<file path="src/rtl/round_robin_select_arbiter.sv">
// 8-requester round-robin arbiter driving the select of a downstream 8:1 mux.
// The owner keeps SELECT until DONE, request withdrawal, or MAX_HOLD cycles elapse.
module round_robin_select_arbiter #(
    parameter int unsigned MAX_HOLD = 15
) (
    input  logic       CLK,
    input  logic       RESET,
    input  logic [7:0] REQ,
    input  logic       DONE,
    output logic [2:0] SELECT,
    output logic [7:0] GRANT,
    output logic       VALID,
    output logic       TIMEOUT
);

    localparam int unsigned CW = $clog2(MAX_HOLD + 1);

    typedef enum logic {IDLE, BUSY} state_e;

    state_e          state_q;
    logic [2:0]      ptr_q;
    logic [CW-1:0]   cnt_q;
    logic [2:0]      select_q;
    logic [7:0]      grant_q;
    logic            valid_q;
    logic            timeout_q;

    logic [2:0]      winner;
    logic [2:0]      idx;
    logic            withdrawn;
    logic            hold_expired;
    logic            release_now;

    // Scan from lowest priority up so the last hit is the one closest to ptr_q.
    always_comb begin
        winner = '0;
        idx    = '0;
        for (int unsigned k = 8; k > 0; k--) begin
            idx = ptr_q + 3'(k - 1);
            if (REQ[idx]) begin
                winner = idx;
            end
        end
    end

    assign withdrawn    = ~REQ[select_q];
    assign hold_expired = (cnt_q == CW'(MAX_HOLD - 1));
    assign release_now  = DONE | withdrawn | hold_expired;

    always_ff @(posedge CLK or posedge RESET) begin
        if (RESET) begin
            state_q   <= IDLE;
            ptr_q     <= '0;
            cnt_q     <= '0;
            select_q  <= '0;
            grant_q   <= '0;
            valid_q   <= 1'b0;
            timeout_q <= 1'b0;
        end else begin
            timeout_q <= 1'b0;
            case (state_q)
                IDLE: begin
                    if (|REQ) begin
                        select_q <= winner;
                        grant_q  <= 8'b1 << winner;
                        valid_q  <= 1'b1;
                        cnt_q    <= '0;
                        state_q  <= BUSY;
                    end
                end
                BUSY: begin
                    if (release_now) begin
                        valid_q   <= 1'b0;
                        grant_q   <= '0;
                        ptr_q     <= select_q + 3'd1;
                        // DONE or withdrawal coinciding with expiry is a normal release.
                        timeout_q <= hold_expired & ~DONE & ~withdrawn;
                        state_q   <= IDLE;
                    end else begin
                        cnt_q <= cnt_q + CW'(1);
                    end
                end
                default: state_q <= IDLE;
            endcase
        end
    end

    assign SELECT  = select_q;
    assign GRANT   = grant_q;
    assign VALID   = valid_q;
    assign TIMEOUT = timeout_q;

endmodule
</file>
<file path="config.mk">
export PLATFORM = asap7
export DESIGN_NAME = round_robin_select_arbiter
export DESIGN_NICKNAME = d
export VERILOG_FILES = /design/src/rtl/round_robin_select_arbiter.sv
export SDC_FILE = /design/constraint.sdc
export NUM_CORES = 1
export LEC_CHECK = 0
export BUFFER_PORTS_ARGS = -buffer_cell BUFx3_ASAP7_75t_R
export CAP_MARGIN = 20
export CORE_ASPECT_RATIO = 0.6
export CORE_MARGIN = 3
export CORE_UTILIZATION = 59
export CORNER = BC
export DETAILED_ROUTE_END_ITERATION = 12
export PLACE_DENSITY = 0.93
export SYNTH_ARGS = -nofsm -noshare
export SYNTH_HDL_FRONTEND = slang
export SYNTH_SLANG_ARGS = --single-unit
</file>
<file path="constraint.sdc">
# times in ps, capacitances in fF
create_clock -name CLK -period 340 [get_ports CLK]
set_input_delay 51 -clock CLK [delete_from_list [all_inputs] [get_ports CLK]]
set_output_delay 51 -clock CLK [all_outputs]
set_load 0.5 [all_outputs]
</file>
<file path="asap7_excerpts/config.mk">
# Excerpt of asap7/config.mk
# The design's config.mk overrides what is set with ?=.
export DONT_USE_CELLS          = *x1p*_ASAP7* *xp*_ASAP7*
export DONT_USE_CELLS          += SDF* ICG*
export MIN_ROUTING_LAYER       ?= M2
export MIN_CLK_ROUTING_LAYER   ?= M4
export MAX_ROUTING_LAYER       ?= M7
</file>
<file path="asap7_excerpts/tech.lef">
# Excerpt of asap7/lef/asap7_tech_1x_201209.lef
LAYER M1
  TYPE ROUTING ;
  DIRECTION VERTICAL ;
  PITCH 0.036 ;
  WIDTH 0.018 ;
END M1
LAYER M2
  TYPE ROUTING ;
  DIRECTION HORIZONTAL ;
  WIDTH 0.018 ;
  PITCH 0.045 0.036 ;
END M2
LAYER M3
  TYPE ROUTING ;
  DIRECTION VERTICAL ;
  PITCH 0.036 ;
  WIDTH 0.018 ;
END M3
LAYER M4
  TYPE ROUTING ;
  DIRECTION HORIZONTAL ;
  PITCH 0.048 ;
  WIDTH 0.024 ;
END M4
LAYER M5
  TYPE ROUTING ;
  DIRECTION VERTICAL ;
  PITCH 0.048 ;
  WIDTH 0.024 ;
END M5
LAYER M6
  TYPE ROUTING ;
  DIRECTION HORIZONTAL ;
  PITCH 0.064 ;
  WIDTH 0.032 ;
END M6
LAYER M7
  TYPE ROUTING ;
  DIRECTION VERTICAL ;
  PITCH 0.064 ;
  WIDTH 0.032 ;
  TYPE ROUTING ;
  DIRECTION VERTICAL ;
END M7
# Excerpt of asap7/lef/asap7sc7p5t_28_R_1x_220121a.lef
SITE asap7sc7p5t
  CLASS CORE ;
  SIZE 0.054 BY 0.270 ;
END asap7sc7p5t
</file>
<file path="asap7_excerpts/setRC.tcl">
# Excerpt of asap7/setRC.tcl
# Resistance in kohm and capacitance in fF, per um of wire. Final timing uses extracted values instead.
set_layer_rc -layer M2 -resistance 4.62311E-02 -capacitance 1.84542E-01
set_layer_rc -layer M3 -resistance 3.63251E-02 -capacitance 1.53955E-01
set_layer_rc -layer M4 -resistance 2.03083E-02 -capacitance 1.89434E-01
set_layer_rc -layer M5 -resistance 1.93005E-02 -capacitance 1.71593E-01
set_layer_rc -layer M6 -resistance 1.18619E-02 -capacitance 1.76146E-01
set_layer_rc -layer M7 -resistance 1.25311E-02 -capacitance 1.47030E-01
set_wire_rc -signal -resistance 3.23151E-02 -capacitance 1.73323E-01
set_wire_rc -clock -resistance 5.13971E-02 -capacitance 1.44549E-01
</file>
<file path="asap7_excerpts/cells.lib">
/* Excerpt of the cell library that the flow read, with its values unchanged. It holds, for a
   selection of cell families, the type with the most instances after synthesis (run 1). Some cells
   of the worst setup path after layout (run 1) are included. Delay tables are given for some arcs
   of that path, cut to the rows and columns near its slews and loads. Where several tables fit an
   arc's edges, the slowest sets its delay; tables that set no delay on this path are left out.
   Units and nominal conditions, the same in each file, are given once. Everything else is left out.
   */
/* asap7/lib/NLDM/asap7sc7p5t_AO_RVT_FF_nldm_211120.lib.gz */
library (asap7sc7p5t_AO_RVT_FF_nldm_211120) {
  delay_model : table_lookup;
  capacitive_load_unit (1,ff);
  leakage_power_unit : "1pW";
  time_unit : "1ps";
  voltage_unit : "1V";
  nom_temperature : 0;
  nom_voltage : 0.77;
  operating_conditions (PVT_0P77V_0C) {
    process : 1;
    temperature : 0;
    voltage : 0.77;
  }
  lu_table_template (delay_template_7x7_x1) {
    variable_1 : input_net_transition;
    variable_2 : total_output_net_capacitance;
  }
  cell (AO32x2_ASAP7_75t_R) {
    area : 0.13122;
    pin (Y) {
      direction : output;
      function : "(A1 * A2 * A3) + (B1 * B2)";
      max_capacitance : 92.16;
      timing () {
        related_pin : "A1";
        timing_sense : positive_unate;
        timing_type : combinational;
        when : "(A2 * A3 * !B1 * !B2)";
        cell_rise (delay_template_7x7_x1) {
          index_1 ("10, 20, 40");
          index_2 ("1.44, 2.88");
          values ( \
            "21.8, 24.6852", \
            "24.6835, 27.5591", \
            "29.4348, 32.3432" \
          );
        }
      }
    }
    pin (A1) {
      direction : input;
      capacitance : 0.561922;
    }
    pin (A2) {
      direction : input;
      capacitance : 0.469544;
    }
    pin (A3) {
      direction : input;
      capacitance : 0.517215;
    }
    pin (B1) {
      direction : input;
      capacitance : 0.487359;
    }
    pin (B2) {
      direction : input;
      capacitance : 0.443631;
    }
  }
}
/* asap7/lib/NLDM/asap7sc7p5t_INVBUF_RVT_FF_nldm_220122.lib.gz */
library (asap7sc7p5t_INVBUF_RVT_FF_nldm_211120) {
  lu_table_template (delay_template_7x7_x1) {
    variable_1 : input_net_transition;
    variable_2 : total_output_net_capacitance;
  }
  cell (BUFx6f_ASAP7_75t_R) {
    area : 0.1458;
    pin (Y) {
      direction : output;
      function : "A";
      max_capacitance : 184.32;
      timing () {
        related_pin : "A";
        timing_sense : positive_unate;
        timing_type : combinational;
        cell_rise (delay_template_7x7_x1) {
          index_1 ("40, 80, 160");
          index_2 ("5.76, 11.52, 23.04");
          values ( \
            "20.5212, 23.5191, 28.9429", \
            "25.1298, 28.2278, 33.6601", \
            "30.8306, 34.1025, 39.6278" \
          );
        }
      }
    }
    pin (A) {
      direction : input;
      capacitance : 1.33316;
    }
  }
  cell (INVx1_ASAP7_75t_R) {
    area : 0.04374;
    leakage_power () {
      value : 32.6162;
    }
    pin (Y) {
      direction : output;
      function : "!A";
      max_capacitance : 46.08;
    }
    pin (A) {
      direction : input;
      capacitance : 0.683716;
    }
  }
}
/* asap7/lib/NLDM/asap7sc7p5t_OA_RVT_FF_nldm_211120.lib.gz */
library (asap7sc7p5t_OA_RVT_FF_nldm_211120) {
  lu_table_template (delay_template_7x7_x1) {
    variable_1 : input_net_transition;
    variable_2 : total_output_net_capacitance;
  }
  cell (OA211x2_ASAP7_75t_R) {
    area : 0.11664;
    leakage_power () {
      value : 109.87;
    }
    pin (Y) {
      direction : output;
      function : "(A1 * B * C) + (A2 * B * C)";
      max_capacitance : 92.16;
      timing () {
        related_pin : "B";
        timing_sense : positive_unate;
        timing_type : combinational;
        when : "(A1 * A2 * C)";
        cell_fall (delay_template_7x7_x1) {
          index_1 ("5, 10, 20, 40");
          index_2 ("1.44, 2.88, 5.76, 11.52");
          values ( \
            "25.5709, 28.4498, 33.0229, 40.6906", \
            "27.1545, 30.0301, 34.6137, 42.2793", \
            "30.2822, 33.1619, 37.7473, 45.4664", \
            "37.2423, 40.0897, 44.6696, 52.339" \
          );
        }
      }
    }
    pin (A1) {
      direction : input;
      capacitance : 0.541166;
    }
    pin (A2) {
      direction : input;
      capacitance : 0.570419;
    }
    pin (B) {
      direction : input;
      capacitance : 0.437017;
    }
    pin (C) {
      direction : input;
      capacitance : 0.447261;
    }
  }
}
/* asap7/lib/NLDM/asap7sc7p5t_SIMPLE_RVT_FF_nldm_211120.lib.gz */
library (asap7sc7p5t_SIMPLE_RVT_FF_nldm_250407) {
  lu_table_template (delay_template_7x7) {
    variable_1 : input_net_transition;
    variable_2 : total_output_net_capacitance;
  }
  cell (NAND2x1_ASAP7_75t_R) {
    area : 0.08748;
    pin (Y) {
      direction : output;
      function : "(!A) + (!B)";
      max_capacitance : 46.08;
      timing () {
        related_pin : "A";
        timing_sense : negative_unate;
        timing_type : combinational;
        cell_fall (delay_template_7x7) {
          index_1 ("20, 40");
          index_2 ("0.72, 1.44");
          values ( \
            "7.63134, 9.55224", \
            "8.94421, 11.3913" \
          );
        }
      }
    }
    pin (A) {
      direction : input;
      capacitance : 1.07898;
    }
    pin (B) {
      direction : input;
      capacitance : 1.08055;
    }
  }
  cell (OR3x1_ASAP7_75t_R) {
    area : 0.08748;
    pin (Y) {
      direction : output;
      function : "(A) + (B) + (C)";
      max_capacitance : 46.08;
      timing () {
        related_pin : "B";
        timing_sense : positive_unate;
        timing_type : combinational;
        cell_fall (delay_template_7x7) {
          index_1 ("5, 10");
          index_2 ("1.44, 2.88, 5.76");
          values ( \
            "21.7814, 26.0397, 33.4254", \
            "22.8326, 27.0857, 34.4821" \
          );
        }
      }
    }
    pin (A) {
      direction : input;
      capacitance : 0.653695;
    }
    pin (B) {
      direction : input;
      capacitance : 0.613187;
    }
    pin (C) {
      direction : input;
      capacitance : 0.646268;
    }
  }
}
/* asap7/lib/NLDM/asap7sc7p5t_SEQ_RVT_FF_nldm_220123.lib */
library (asap7sc7p5t_SEQ_RVT_FF_nldm_220123) {
  lu_table_template (delay_template_7x7) {
    variable_1 : input_net_transition;
    variable_2 : total_output_net_capacitance;
  }
  cell (DFFASRHQNx1_ASAP7_75t_R) {
    area : 0.37908;
    leakage_power () {
      value : 190.671;
    }
    pin (QN) {
      direction : output;
      function : "IQN";
      max_capacitance : 46.08;
      timing () {
        related_pin : "CLK";
        timing_sense : non_unate;
        timing_type : rising_edge;
        cell_rise (delay_template_7x7) {
          index_1 ("10, 20, 40, 80");
          index_2 ("2.88, 5.76, 11.52");
          values ( \
            "47.8334, 57.5094, 74.0094", \
            "50.5411, 60.2201, 76.7139", \
            "54.4694, 64.1477, 80.6348", \
            "59.6159, 69.2883, 85.7843" \
          );
        }
      }
    }
    pin (CLK) {
      direction : input;
      capacitance : 0.503152;
    }
    pin (D) {
      direction : input;
      capacitance : 0.623429;
    }
    pin (RESETN) {
      direction : input;
      capacitance : 0.802909;
    }
    pin (SETN) {
      direction : input;
      capacitance : 1.16446;
    }
    ff (IQN,IQNN) {
      clear : "!SETN";
      clocked_on : "CLK";
      next_state : "!D";
      preset : "!RESETN";
    }
  }
}
</file>
### Cells and area after synthesis (run 1), for the excerpt's cell types

Cells by type:

| library cell | number | area (um2) |
|---|---|---|
| INVx1 | 27 | 1.181 |
| DFFASRHQNx1 | 21 | 7.961 |
| OA211x2 | 21 | 2.449 |
| NAND2x1 | 20 | 1.750 |
| OR3x1 | 16 | 1.400 |
| AO32x2 | 6 | 0.787 |
| BUFx6f | 1 | 0.146 |
| types not in the excerpt (30) | 105 | 12.262 |
| all cells | 217 | 27.935 |

### Worst setup path after layout (run 1), arc by arc

With extracted wires. A load is pins plus wire; the timer also models wire resistance, so a delay can differ from the table's value at that load.

| start of the path | value |
|---|---|
| path kind | register -> register |
| launch clock arrival | 33.6 ps |

Arcs:

| library cell | pins | transitions | input wire delay (ps) | input slew (ps) | fanout | load capacitance (fF) | arc delay (ps) | output arrival (ps) |
|---|---|---|---|---|---|---|---|---|
| DFFASRHQNx1 | CLK->QN | rise->rise | 0.0 | 25.0 | 10 | 9.84 | 72.3 | 105.9 |
| BUFx6f | A->Y | rise->rise | 0.5 | 69.9 | 24 | 22.11 | 30.0 | 136.5 |
| NAND2x1 | A->Y | rise->fall | 3.6 | 31.1 | 2 | 1.02 | 9.3 | 149.3 |
| OA211x2 | B->Y | fall->fall | 0.1 | 10.4 | 3 | 3.01 | 30.3 | 179.7 |
| OR3x2 | B->Y | fall->fall | 0.3 | 15.8 | 5 | 3.86 | 30.5 | 210.5 |
| OA211x2 | B->Y | fall->fall | 0.6 | 17.2 | 1 | 0.74 | 28.0 | 239.1 |
| OA21x2 | A1->Y | fall->fall | 0.0 | 9.3 | 1 | 0.78 | 16.8 | 255.9 |
| OR3x1 | B->Y | fall->fall | 0.1 | 6.4 | 2 | 2.40 | 24.7 | 280.6 |
| AOI21x1 | A2->Y | fall->rise | 0.5 | 17.6 | 5 | 4.40 | 19.9 | 301.0 |
| AO32x2 | A1->Y | rise->rise | 0.4 | 39.5 | 1 | 0.96 | 28.3 | 329.7 |

| end of the path | value |
|---|---|
| data arrival time | 329.8 ps |
| data required time | 362.4 ps |
| setup slack | 32.6 ps |

==> results of run 1 <==
-- worst register-to-register path, delay by kind of cell, from the launching register on --
| family | cells | stage delay (ps) |
|---|---|---|
| flip-flops | 1 | 72 |
| buffers and inverters | 1 | 31 |
| AND/OR/NAND/NOR | 3 | 68 |
| AO/OA/AOI/OAI | 5 | 125 |
-- state kept, by name (all words and copies together), names as in the netlist --
signal,flops
SELECT,3
state_q,1
GRANT,8
TIMEOUT,1
ptr_q,3
cnt_q,4
VALID,1
-- area by class of cell --
| type | count | area, um^2 | share of cell area |
|---|---|---|---|
| Clock buffer | 4 | 0.292 | 0.00929 |
| Inverter | 28 | 1.24 | 0.0395 |
| Multi-Input combinational cell | 156 | 17.6 | 0.561 |
| Sequential cell | 21 | 7.96 | 0.253 |
| Tap cell | 36 | 1.05 | 0.0334 |
| Tie cell | 21 | 0.919 | 0.0292 |
| Timing Repair Buffer | 26 | 2.33 | 0.0743 |
-- synth_stat cells, types with 3 or more instances --
cell type | count | area share
BUFx2 | 8 | 0.021
NOR2x1 | 5 | 0.016
AND2x2 | 7 | 0.022
DFFASRHQNx1 | 21 | 0.28
OR3x1 | 16 | 0.050
OA21x2 | 10 | 0.037
AOI21x1 | 3 | 0.013
NAND2x1 | 20 | 0.063
INVx1 | 27 | 0.042
AO32x2 | 6 | 0.028
AO21x1 | 10 | 0.031
NOR3x1 | 8 | 0.046
OAI21x1 | 10 | 0.042
NAND2x2 | 3 | 0.016
OA211x2 | 21 | 0.088
AND4x1 | 3 | 0.011
AND3x1 | 4 | 0.013
XNOR2x2 | 6 | 0.034
-- stage by stage --
stage	hold WS [ps]	cells	setup WS, ps	instance area, um^2	utilization
global route	40.3	292	25.5	31.4	0.730
detailed placement	40.5	288	41.3	31.1	0.723
global placement	40.5	288	44.3	31.1	0.723
finish	40.6	292	32.6	31.4	0.730
floorplan	39.3	237	76.5	28.8	-
CTS	40.4	292	36.9	31.4	0.730
-- layout by cell type, fill, tap and decap left out --
| cell | synthesis | layout |
|---|---|---|
| AND2x2 | 7 | 7 |
| AND3x1 | 4 | 4 |
| AND3x2 | 1 | 1 |
| AND4x1 | 3 | 3 |
| AND5x1 | 1 | 1 |
| AO211x2 | 2 | 2 |
| AO21x1 | 10 | 10 |
| AO221x1 | 2 | 2 |
| AO31x2 | 1 | 1 |
| AO32x1 | 2 | 2 |
| AO32x2 | 6 | 6 |
| AOI211x1 | 2 | 2 |
| AOI21x1 | 3 | 3 |
| AOI221x1 | 1 | 1 |
| AOI22x1 | 2 | 2 |
| BUFx2 | 8 | 4 |
| BUFx3 | 1 | 25 |
| BUFx6f | 1 | 1 |
| DFFASRHQNx1 | 21 | 21 |
| INVx1 | 27 | 27 |
| INVx2 | 1 | 1 |
| NAND2x1 | 20 | 20 |
| NAND2x2 | 3 | 3 |
| NOR2x1 | 5 | 5 |
| NOR3x1 | 8 | 8 |
| OA211x2 | 21 | 21 |
| OA21x2 | 10 | 10 |
| OAI21x1 | 10 | 10 |
| OR2x2 | 2 | 2 |
| OR3x1 | 16 | 16 |
| OR3x2 | 2 | 2 |
| OR4x1 | 2 | 2 |
| OR5x1 | 2 | 2 |
| TIEHIx1 | 1 | 21 |
| XNOR2x2 | 6 | 6 |
| XOR2x2 | 2 | 2 |
-- routing by layer --
metal  share of wire  routed length, um  vias up
M7                 0                  0        -
M4              0.18                109       21
M1                 -                  -      839
M3              0.42                252      206
M5             0.020                 12        0
M6                 0                  0        0
M2              0.38                228     1227
-- final timing paths --
path | start | end | slack, ps
worst min-delay path | cnt_q[3] | cnt_q[3] | 41
worst min register to register | cnt_q[3] | cnt_q[3] | 41
max in group asynchronous | RESET | ptr_q[1] | 274
worst max register to register | ptr_q[1] | GRANT[3] | 33
min in group asynchronous | RESET | GRANT[6] | 42
worst max-delay path | ptr_q[1] | GRANT[3] | 33
-- logic make-up after synthesis --
| family | Yosys count |
|---|---|
| DFF | 21 |
| other | 1 |
| xor gates and xnor gates | 8 |
| AOI/OAI and AO/OA | 72 |
| buffers and inverters | 39 |
| and+or+nand+nor | 76 |
==> implementation parameters, run 1 <==
Parameter                              Value

Critical path
  Worst path bufs/invs ... 1
  Worst path max stage delay ... around 72 ps
  Critical path depth in cells ... 9
  Type of destination of the critical path ... register
  Master of the slowest instance on the critical path ... DFFASRHQNx1
  Critical Path AT ... roughly 330 ps
  Crit path max-delay family ... compound AO/OA/AOI/OAI gates
  Maximum net fanout on the critical path ... 24
  Critical Path Most Common Cell ... OA211x2
  Required time reported for the critical path endpoint ... ~360 ps
  Category of the critical setup timing path ... register to register
  Critical-path cell list ... BUFx6f -> NAND2x1 -> OA211x2 -> OR3x2 -> OA211x2 -> OA21x2 -> OR3x1 -> AOI21x1 -> AO32x2
  Kind of start point of the critical path ... register
  Register-to-Register Path Depth ... 9

STA
  Min Tclk post-route ... between 300 and 400 ps
  Remaining max-slew budget at the tightest pin ... 0.594
  TNS Setup ... 0 ps
  Total of endpoints with negative setup slack in the final report ... 0
  Max Freq ... 3250 MHz
  Count of final max-slew check failures ... 0
  Final Hold Fails ... 0
  Slew at the pin with the worst max-slew slack ... about 130 ps
  Unrepaired setup endpoints after global routing ... false
  Worst clock skew on the final layout ... roughly 2.8 ps
  Ratio of final minimum period to clock period ... 0.904

Global route
  Global Route M3 Usage ... 0.0730
  Gr busiest metal ... M2
  Overflow left after global routing ... 0
  Grt M2 use ... 0.105
  Via count of the first global-routing pass ... about 1900
  Global-route wire length before repair ... ~960 um
  Largest net degree at the start of global routing ... 25
  GRT M4 Usage ... 0.0222
  Global routing usage summed across all routing layers ... 0.0430

Route
  Average detailed-routed wire length per instance ... 2.07 um
  Detailed-route vias per instance ... 7.85
  Number of iterations in the first detailed-routing pass ... 4
  Post-route DRC ... 0
  Count of antenna-violating nets left after detailed routing ... 0
  DRC violation total after the first TritonRoute iteration ... 57
  Wirelength, routed ... about 600 um
  Total number of vias ... between 2000 and 2500

Clock network
  Clock tree from TritonCTS ... done
  Setup fix buffers added after clock tree synthesis ... 0
  Insertion delay to the later sink of the worst-skew pair ... ~34 ps
  Root Buffer ... BUFx2
  Number of buffers added by the clock tree synthesis step ... 3
  Clock sinks ... 21
  Clock slew at reported path FFs ... roughly 25 ps
  Cts hold-fix bufs ... 0
  Worst-case clock buffer depth ... 2
  CTS resizes ... 0
  H-tree level count ... 1

Floorplan
  Die H ... roughly 11 um
  Die Outline Area ... around 170 um^2
  Die width ... between 10 and 15 um
  Placeable core region ... 43.0 um^2
  Row count ... 18
  Top-level port count ... 24
  Initial core utilization ... 0.649

Hold path
  Worst hold path stage count ... 1
  Hold Crit Class ... register to register

Yosys
  Xor/xnor share of the synthesized area ... 0.0459
  Flops & latches, synth ... 21
  Register area share after synthesis ... 0.285
  Number of library cell types mapped by synthesis ... 37
  Simple-gate area share of the yosys netlist ... 0.272
  Number of warning messages in the yosys log ... 1
  Largest family of logic cells by synthesized area ... compound AO/OA/AOI/OAI gates
  Fraction of registers with async set or reset after synthesis ... 1.00
  Cell count after synthesis ... approximately 220
  Compound-cell area share of the yosys netlist ... 0.312
  Average cell area after synthesis ... 0.129 um^2
  Post-Syn Area ... ~28 um^2
  Flip-flop cell with the highest count after synthesis ... DFFASRHQNx1
  Adder and majority cell fraction of the synthesized area ... 0

Placed design
  Placed wire-length estimate after detailed placement ... 495 um
  Total of buffers placed on input and output ports ... 23
  Final estimated routing congestion in global placement ... about 0.64

Cells and area
  Relative area change from synthesis to final layout ... 12.4%
  Fin nets ... roughly 270
  Antenna fix cells ... 0
  Share of post-route cells with drive strength above 1 ... 0.367
  Total of fill cells in the finished design ... 237

Run
  Number of violations of the max-capacitance limit ... 0

Outcome
  Outcome ... finished clean
Power of run 1 is left out: the tool's default activity adds up to more than one toggle a clock period on the data nets, which glitch-free logic cannot reach.
==> inputs of run 2 (changes only) <==
--- a/config.mk
+++ b/config.mk
@@ -7,9 +7,11 @@
 export LEC_CHECK = 0
 export BUFFER_PORTS_ARGS = -buffer_cell BUFx3_ASAP7_75t_R
 export CAP_MARGIN = 20
+export CELL_PAD_IN_SITES_DETAIL_PLACEMENT = 0
+export CELL_PAD_IN_SITES_GLOBAL_PLACEMENT = 1
 export CORE_ASPECT_RATIO = 0.6
 export CORE_MARGIN = 3
-export CORE_UTILIZATION = 59
+export CORE_UTILIZATION = 47
 export CORNER = BC
 export DETAILED_ROUTE_END_ITERATION = 12
 export PLACE_DENSITY = 0.93
==> run 2 against run 1 <==
Net effect:
- non-clock buffer count unchanged
- sequential share of layout area decreased by 0.27 points
- wire length fell by 1.5%
- cell count is 2.1% higher
- via count decreased by 6.3%
- sequential cell count is the same
- first-iteration DRC count grew 16%
- register-to-register slack better by 3 ps
- critical path type unchanged
==> implementation parameters, run 2 (synthesis gave the netlist of run 1 again) <==
Parameter                              Value

Outcome
  Outcome ... finished clean

Cells and area
  Most frequent cells in the layout ... 27 x INVx1, 25 x BUFx3, 21 x DFFASRHQNx1, 21 x TIEHIx1, 21 x OA211x2
  Max reg flops ... 8 (unchanged)
  Share of post-route cells with drive strength above 1 ... 0.367 (unchanged)
  Most common library cell in the layout ignoring fill and taps ... INVx1
  Antenna fix cells ... 0 (unchanged)
  Relative area change from synthesis to final layout ... 13.6%
  Fin nets ... 268 (unchanged)

Global route
  Via count of the first global-routing pass ... 1822 (-5.6%)
  Global routing usage summed across all routing layers ... 0.0364 (-0.00660)
  Largest net degree at the start of global routing ... 27 (+8.0%)
  Overflow left after global routing ... 0 (unchanged)
  Global-route wire length before repair ... 929 um (-2.8%)

Run
  Number of violations of the max-capacitance limit ... 0 (unchanged)

Floorplan
  Die width ... 16.0 um (+7.2%)
  Row count ... 21 (+3)
  Placeable core region ... 56.0 um^2 (+30%)
  Die Outline Area ... 191 um^2 (+13%)
  Initial core utilization ... 0.499 (-0.150)
  Die H ... 12.0 um (+5.7%)
  Top-level port count ... 24 (unchanged)

Clock network
  Clock tree from TritonCTS ... done
  Clock sinks ... 21 (unchanged)
  Worst-case clock buffer depth ... 2 (unchanged)
  Root Buffer ... BUFx2
  Insertion delay to the later sink of the worst-skew pair ... 35 ps (about the same)
  H-tree level count ... 1 (unchanged)
  Number of buffers added by the clock tree synthesis step ... 3 (unchanged)
  Cts hold-fix bufs ... 0 (unchanged)
  Clock slew at reported path FFs ... 29 ps (+3 ps)
  Setup fix buffers added after clock tree synthesis ... 0 (unchanged)
  CTS resizes ... 0 (unchanged)

Route
  DRC violation total after the first TritonRoute iteration ... 66 (+16%)
  Count of antenna-violating nets left after detailed routing ... 0 (unchanged)
  Total number of vias ... 2148 (-6.3%)
  Detailed-route vias per instance ... 7.21 (-8.2%)
  Post-route DRC ... 0 (unchanged)
  Number of iterations in the first detailed-routing pass ... 3 (-1)
  Average detailed-routed wire length per instance ... 1.99 um (-3.5%)
  Wirelength, routed ... 594 um (-1.5%)

STA
  TNS Setup ... 0 ps (unchanged)
  Worst clock skew on the final layout ... 3.65 ps (+0.837 ps)
  Unrepaired setup endpoints after global routing ... false
  Total of endpoints with negative setup slack in the final report ... 0 (unchanged)
  Final Hold Fails ... 0 (unchanged)
  Min Tclk post-route ... 304 ps (-3.47 ps)
  Count of final max-slew check failures ... 0 (unchanged)
  Slew at the pin with the worst max-slew slack ... 131 ps (+1.20 ps)
  Remaining max-slew budget at the tightest pin ... 0.590 (-0.00376)
  Max Freq ... 3290 MHz (+1.1%)
  Ratio of final minimum period to clock period ... 0.894 (-0.0102)

Placed design
  Placed wire-length estimate after detailed placement ... 494 um (-0.30%)
  Total of buffers placed on input and output ports ... 23 (unchanged)
  Final estimated routing congestion in global placement ... 0.585 (-8.0%)

Critical path
  Type of destination of the critical path ... register
  Required time reported for the critical path endpoint ... 363 ps (about the same)
  Critical Path AT ... 327 ps (-3 ps)
  Category of the critical setup timing path ... register to register
  Maximum net fanout on the critical path ... 26 (+8.3%)
  Kind of start point of the critical path ... register

Hold path
  Hold Crit Class ... input pin to async pin
==> run 2: per-layer routing <==
layer / part of all wire / routed length (um) / GRT usage / vias to the layer above
M7: 0 / 0 / 0 / -
M6: 0 / 0 / 0 / 0
M1: - / - / - / 839
M2: 0.45 / 265 / 0.0996 / 1167
M3: 0.38 / 227 / 0.0545 / 134
M4: 0.16 / 95 / 0.0214 / 8
M5: 0.010 / 6 / 0.00432 / 0
==> run 2: critical path: stages, from the launching register on <==
cell and delay (ps):
DFFASRHQNx1 66, BUFx6f 27, NAND2x1 11, OA211x2 31, OR3x2 31, OA211x2 28
OA21x2 17, OR3x1 24, AOI21x1 19, AO32x2 28
==> run 2: worst paths after layout <==
| path | startpoint | end | slack, ps | cells after the start |
|---|---|---|---|---|
| min in group CLK | DONE | TIMEOUT | 41 | 3 |
| max in group asynchronous | RESET | cnt_q[0] | 274 | 2 |
| worst min register to register | cnt_q[3] | cnt_q[3] | 41 | 1 |
| worst max-delay path | ptr_q[1] | GRANT[3] | 36 | 9 |
| worst max register to register | ptr_q[1] | GRANT[3] | 36 | 9 |
| worst min-delay path | RESET | GRANT[7] | 39 | 2 |
==> run 2: layout make-up <==
cell class	count	area, um^2
repair buffers	26	2.33
flip-flops and latches	21	7.96
inverters	28	1.24
multi-input cells	156	17.6
fillers	308	24.3
clock buffers	4	0.452
well taps	42	1.22
tie cells	21	0.919
==> run 2: through the flow <==
step                      setup WS (ps)  cell area, um^2  utilization  cells  hold WS, ps
after global placement             44.6             31.3        0.558    294         40.5
after detailed placement           44.4             31.3        0.558    294         40.7
after floorplan                    76.5             28.8            -    237         39.3
after CTS                          41.0             31.7        0.566    298         39.9
after global routing               31.6             31.7        0.566    298         40.3
final                              36.0             31.7        0.566    298         39.1
Power of run 2 is left out for the same reason.
==> inputs of run 3 (changes only) <==
==> config.mk (replaced) <==
export PLATFORM = asap7
export DESIGN_NAME = round_robin_select_arbiter
export DESIGN_NICKNAME = d
export VERILOG_FILES = /design/src/rtl/round_robin_select_arbiter.sv
export SDC_FILE = /design/constraint.sdc
export NUM_CORES = 1
export LEC_CHECK = 0
export CAP_MARGIN = 20
export CELL_PAD_IN_SITES_DETAIL_PLACEMENT = 0
export CELL_PAD_IN_SITES_GLOBAL_PLACEMENT = 1
export CORE_ASPECT_RATIO = 0.6
export CORE_MARGIN = 3
export CORE_UTILIZATION = 50
export CORNER = BC
export DETAILED_ROUTE_END_ITERATION = 12
export DONT_BUFFER_PORTS = 1
export PLACE_DENSITY = 0.92
export SYNTH_ARGS = -nofsm -noshare
export SYNTH_HDL_FRONTEND = slang
export SYNTH_SLANG_ARGS = --single-unit
==> run 3 against run 2 <==
Net effect:
- worst setup slack better by 9.2 ps
- die area is 3.4% lower
- global-route usage is 0.21 points higher
- fmax is 3.1% higher
- register-to-register slack better by 9 ps
- largest cell class unchanged
- cell count is 8.1% lower
- clock skew is 1.0 ps lower
- critical path depth stayed put
- utilization is 0.57 points higher
- sequential share of layout area is 1.7 points higher
- non-clock buffer count is 22 lower
- via count is 0.56% lower
==> implementation parameters, run 3 (synthesis gave the netlist of run 1 again) <==
Parameter                              Value

STA
  Final Hold Fails ... 0 (unchanged)
  Remaining max-slew budget at the tightest pin ... 0.599 (+0.00845)
  Worst clock skew on the final layout ... 2.64 ps (-1.01 ps)
  TNS Setup ... 0 ps (unchanged)
  Total of endpoints with negative setup slack in the final report ... 0 (unchanged)
  Unrepaired setup endpoints after global routing ... false
  Count of final max-slew check failures ... 0 (unchanged)
  Max Freq ... 3390 MHz (+3.1%)
  Setup slack of the critical path after layout ... 45.2 ps (+9.21 ps)
  Min Tclk post-route ... 295 ps (-9.21 ps)
  Ratio of final minimum period to clock period ... 0.867 (-0.0271)
  Slew at the pin with the worst max-slew slack ... 128 ps (-2.70 ps)

Cells and area
  Total of fill cells in the finished design ... 287 (-6.8%)
  Area of all placed cells without fillers ... 29.7 um^2 (-6.4%)
  Relative area change from synthesis to final layout ... 6.32%
  Core occupancy in the finished layout ... 0.572 (+0.00571)
  Max reg flops ... 8 (unchanged)
  Share of post-route cells with drive strength above 1 ... 0.308 (-0.0595)
  Fin nets ... 246 (-8.2%)
  Most frequent cells in the layout ... 27 x INVx1, 21 x DFFASRHQNx1, 21 x TIEHIx1, 21 x OA211x2, 20 x NAND2x1
  Antenna fix cells ... 0 (unchanged)
  Most common library cell in the layout ignoring fill and taps ... INVx1

Placed design
  Total of buffers placed on input and output ports ... 0 (-100%)
  Final estimated routing congestion in global placement ... 0.604 (+3.3%)
  Setup WS pre-CTS ... 53.2 ps (+8.77 ps)
  Placed wire-length estimate after detailed placement ... 496 um (+0.40%)
  Post-DP Area ... 29.2 um^2 (-6.5%)

Global route
  Overflow left after global routing ... 0 (unchanged)
  Global routing usage summed across all routing layers ... 0.0386 (+0.00215)
  Via count of the first global-routing pass ... 1813 (-0.49%)
  Global-route wire length before repair ... 934 um (+0.54%)
  Largest net degree at the start of global routing ... 25 (-7.4%)

Clock network
  Clock tree from TritonCTS ... done
  Clock sinks ... 21 (unchanged)
  Cts hold-fix bufs ... 0 (unchanged)
  Insertion delay to the later sink of the worst-skew pair ... 35 ps (about the same)
  H-tree level count ... 1 (unchanged)
  Worst-case clock buffer depth ... 2 (unchanged)
  Setup fix buffers added after clock tree synthesis ... 0 (unchanged)
  Clock slew at reported path FFs ... 27 ps (-2 ps)
  Number of buffers added by the clock tree synthesis step ... 3 (unchanged)
  CTS resizes ... 0 (unchanged)
  Root Buffer ... BUFx2

Hold path
  Hold Crit Class ... input pin to register

Floorplan
  Die Outline Area ... 184 um^2 (-3.4%)
  Top-level port count ... 24 (unchanged)
  Die H ... 11.8 um (-1.5%)
  Initial core utilization ... 0.538 (+0.0396)
  Row count ... 20 (-4.8%)
  Placeable core region ... 51.9 um^2 (-7.4%)
  Die width ... 15.6 um (-1.9%)

Critical path
  Critical Path Most Common Cell ... OA211x2
  Worst path max stage delay ... 53 ps (-13 ps)
  Critical-path cell list ... BUFx3 -> NAND2x1 -> OA211x2 -> OR3x2 -> OA211x2 -> OA21x2 -> OR3x1 -> AOI21x1 -> AO32x2
  Master of the slowest instance on the critical path ... DFFASRHQNx1
  Kind of start point of the critical path ... register
  Required time reported for the critical path endpoint ... 363 ps (about the same)
  Critical Path AT ... 318 ps (-9 ps)
  Type of destination of the critical path ... register
  Maximum net fanout on the critical path ... 24 (-7.7%)
  Category of the critical setup timing path ... register to register

Route
  Number of iterations in the first detailed-routing pass ... 3 (unchanged)
  Wirelength, routed ... 600 um (+1.0%)
  DRC violation total after the first TritonRoute iteration ... 85 (+29%)
  Detailed-route vias per instance ... 7.80 (+8.2%)
  Average detailed-routed wire length per instance ... 2.19 um (+9.9%)
  Count of antenna-violating nets left after detailed routing ... 0 (unchanged)
  Post-route DRC ... 0 (unchanged)
  Total number of vias ... 2136 (-0.56%)

Outcome
  Outcome ... finished clean

Run
  Number of violations of the max-capacitance limit ... 0 (unchanged)
## run 3: cell count changes in the layout (fill, tap and decap cells not counted), sizes merged
| cell | delta |
|---|---|
| BUF | -22 |
## run 3: layout make-up
| cell class | instances | area, um^2 | share of cell area |
|---|---|---|---|
| sequential | 21 | 7.96 | 0.268 |
| clock buffer | 4 | 0.452 | 0.0152 |
| inverter | 28 | 1.24 | 0.0417 |
| tie | 21 | 0.919 | 0.0309 |
| tap | 40 | 1.17 | 0.0393 |
| multi-input combinational | 156 | 17.6 | 0.593 |
| timing repair buffer | 4 | 0.350 | 0.0118 |
## run 3: layer usage
| metal | track usage | up-vias | wire length, um |
|---|---|---|---|
| M2 | 0.0978 | 1163 | 241 |
| M7 | 0 | - | 0 |
| M4 | 0.0280 | 10 | 115 |
| M1 | - | 795 | - |
| M5 | 0.00862 | 0 | 17 |
| M3 | 0.0560 | 168 | 225 |
| M6 | 0 | 0 | 0 |
## run 3: stage by stage
step                hold WS (ps)  cells
finish                      28.0    274
CTS                         27.2    274
global route                26.3    274
global placement            40.5    270
detailed placement          40.8    270
floorplan                   39.3    237
## run 3: path summary, 6_finish.rpt
path                           from  endpoint  slack [ps]  depth (start not counted)
hold reg to reg            cnt_q[3]  cnt_q[3]          41                          1
setup reg to reg           ptr_q[1]  GRANT[2]          45                          9
max in group asynchronous     RESET  cnt_q[0]         288                          1
min in group asynchronous     RESET  GRANT[2]          31                          1
setup / recovery           ptr_q[1]  GRANT[2]          45                          9
hold / removal                 DONE   TIMEOUT          28                          2
## run 3: worst max-delay path, delay by kind of cell, from the launching register on
family / cells / cell delay [ps]
simple gates: 3 / 66
buf+inv: 1 / 34
compound gates: 5 / 123
flops: 1 / 53
Power of run 3 is left out for the same reason.
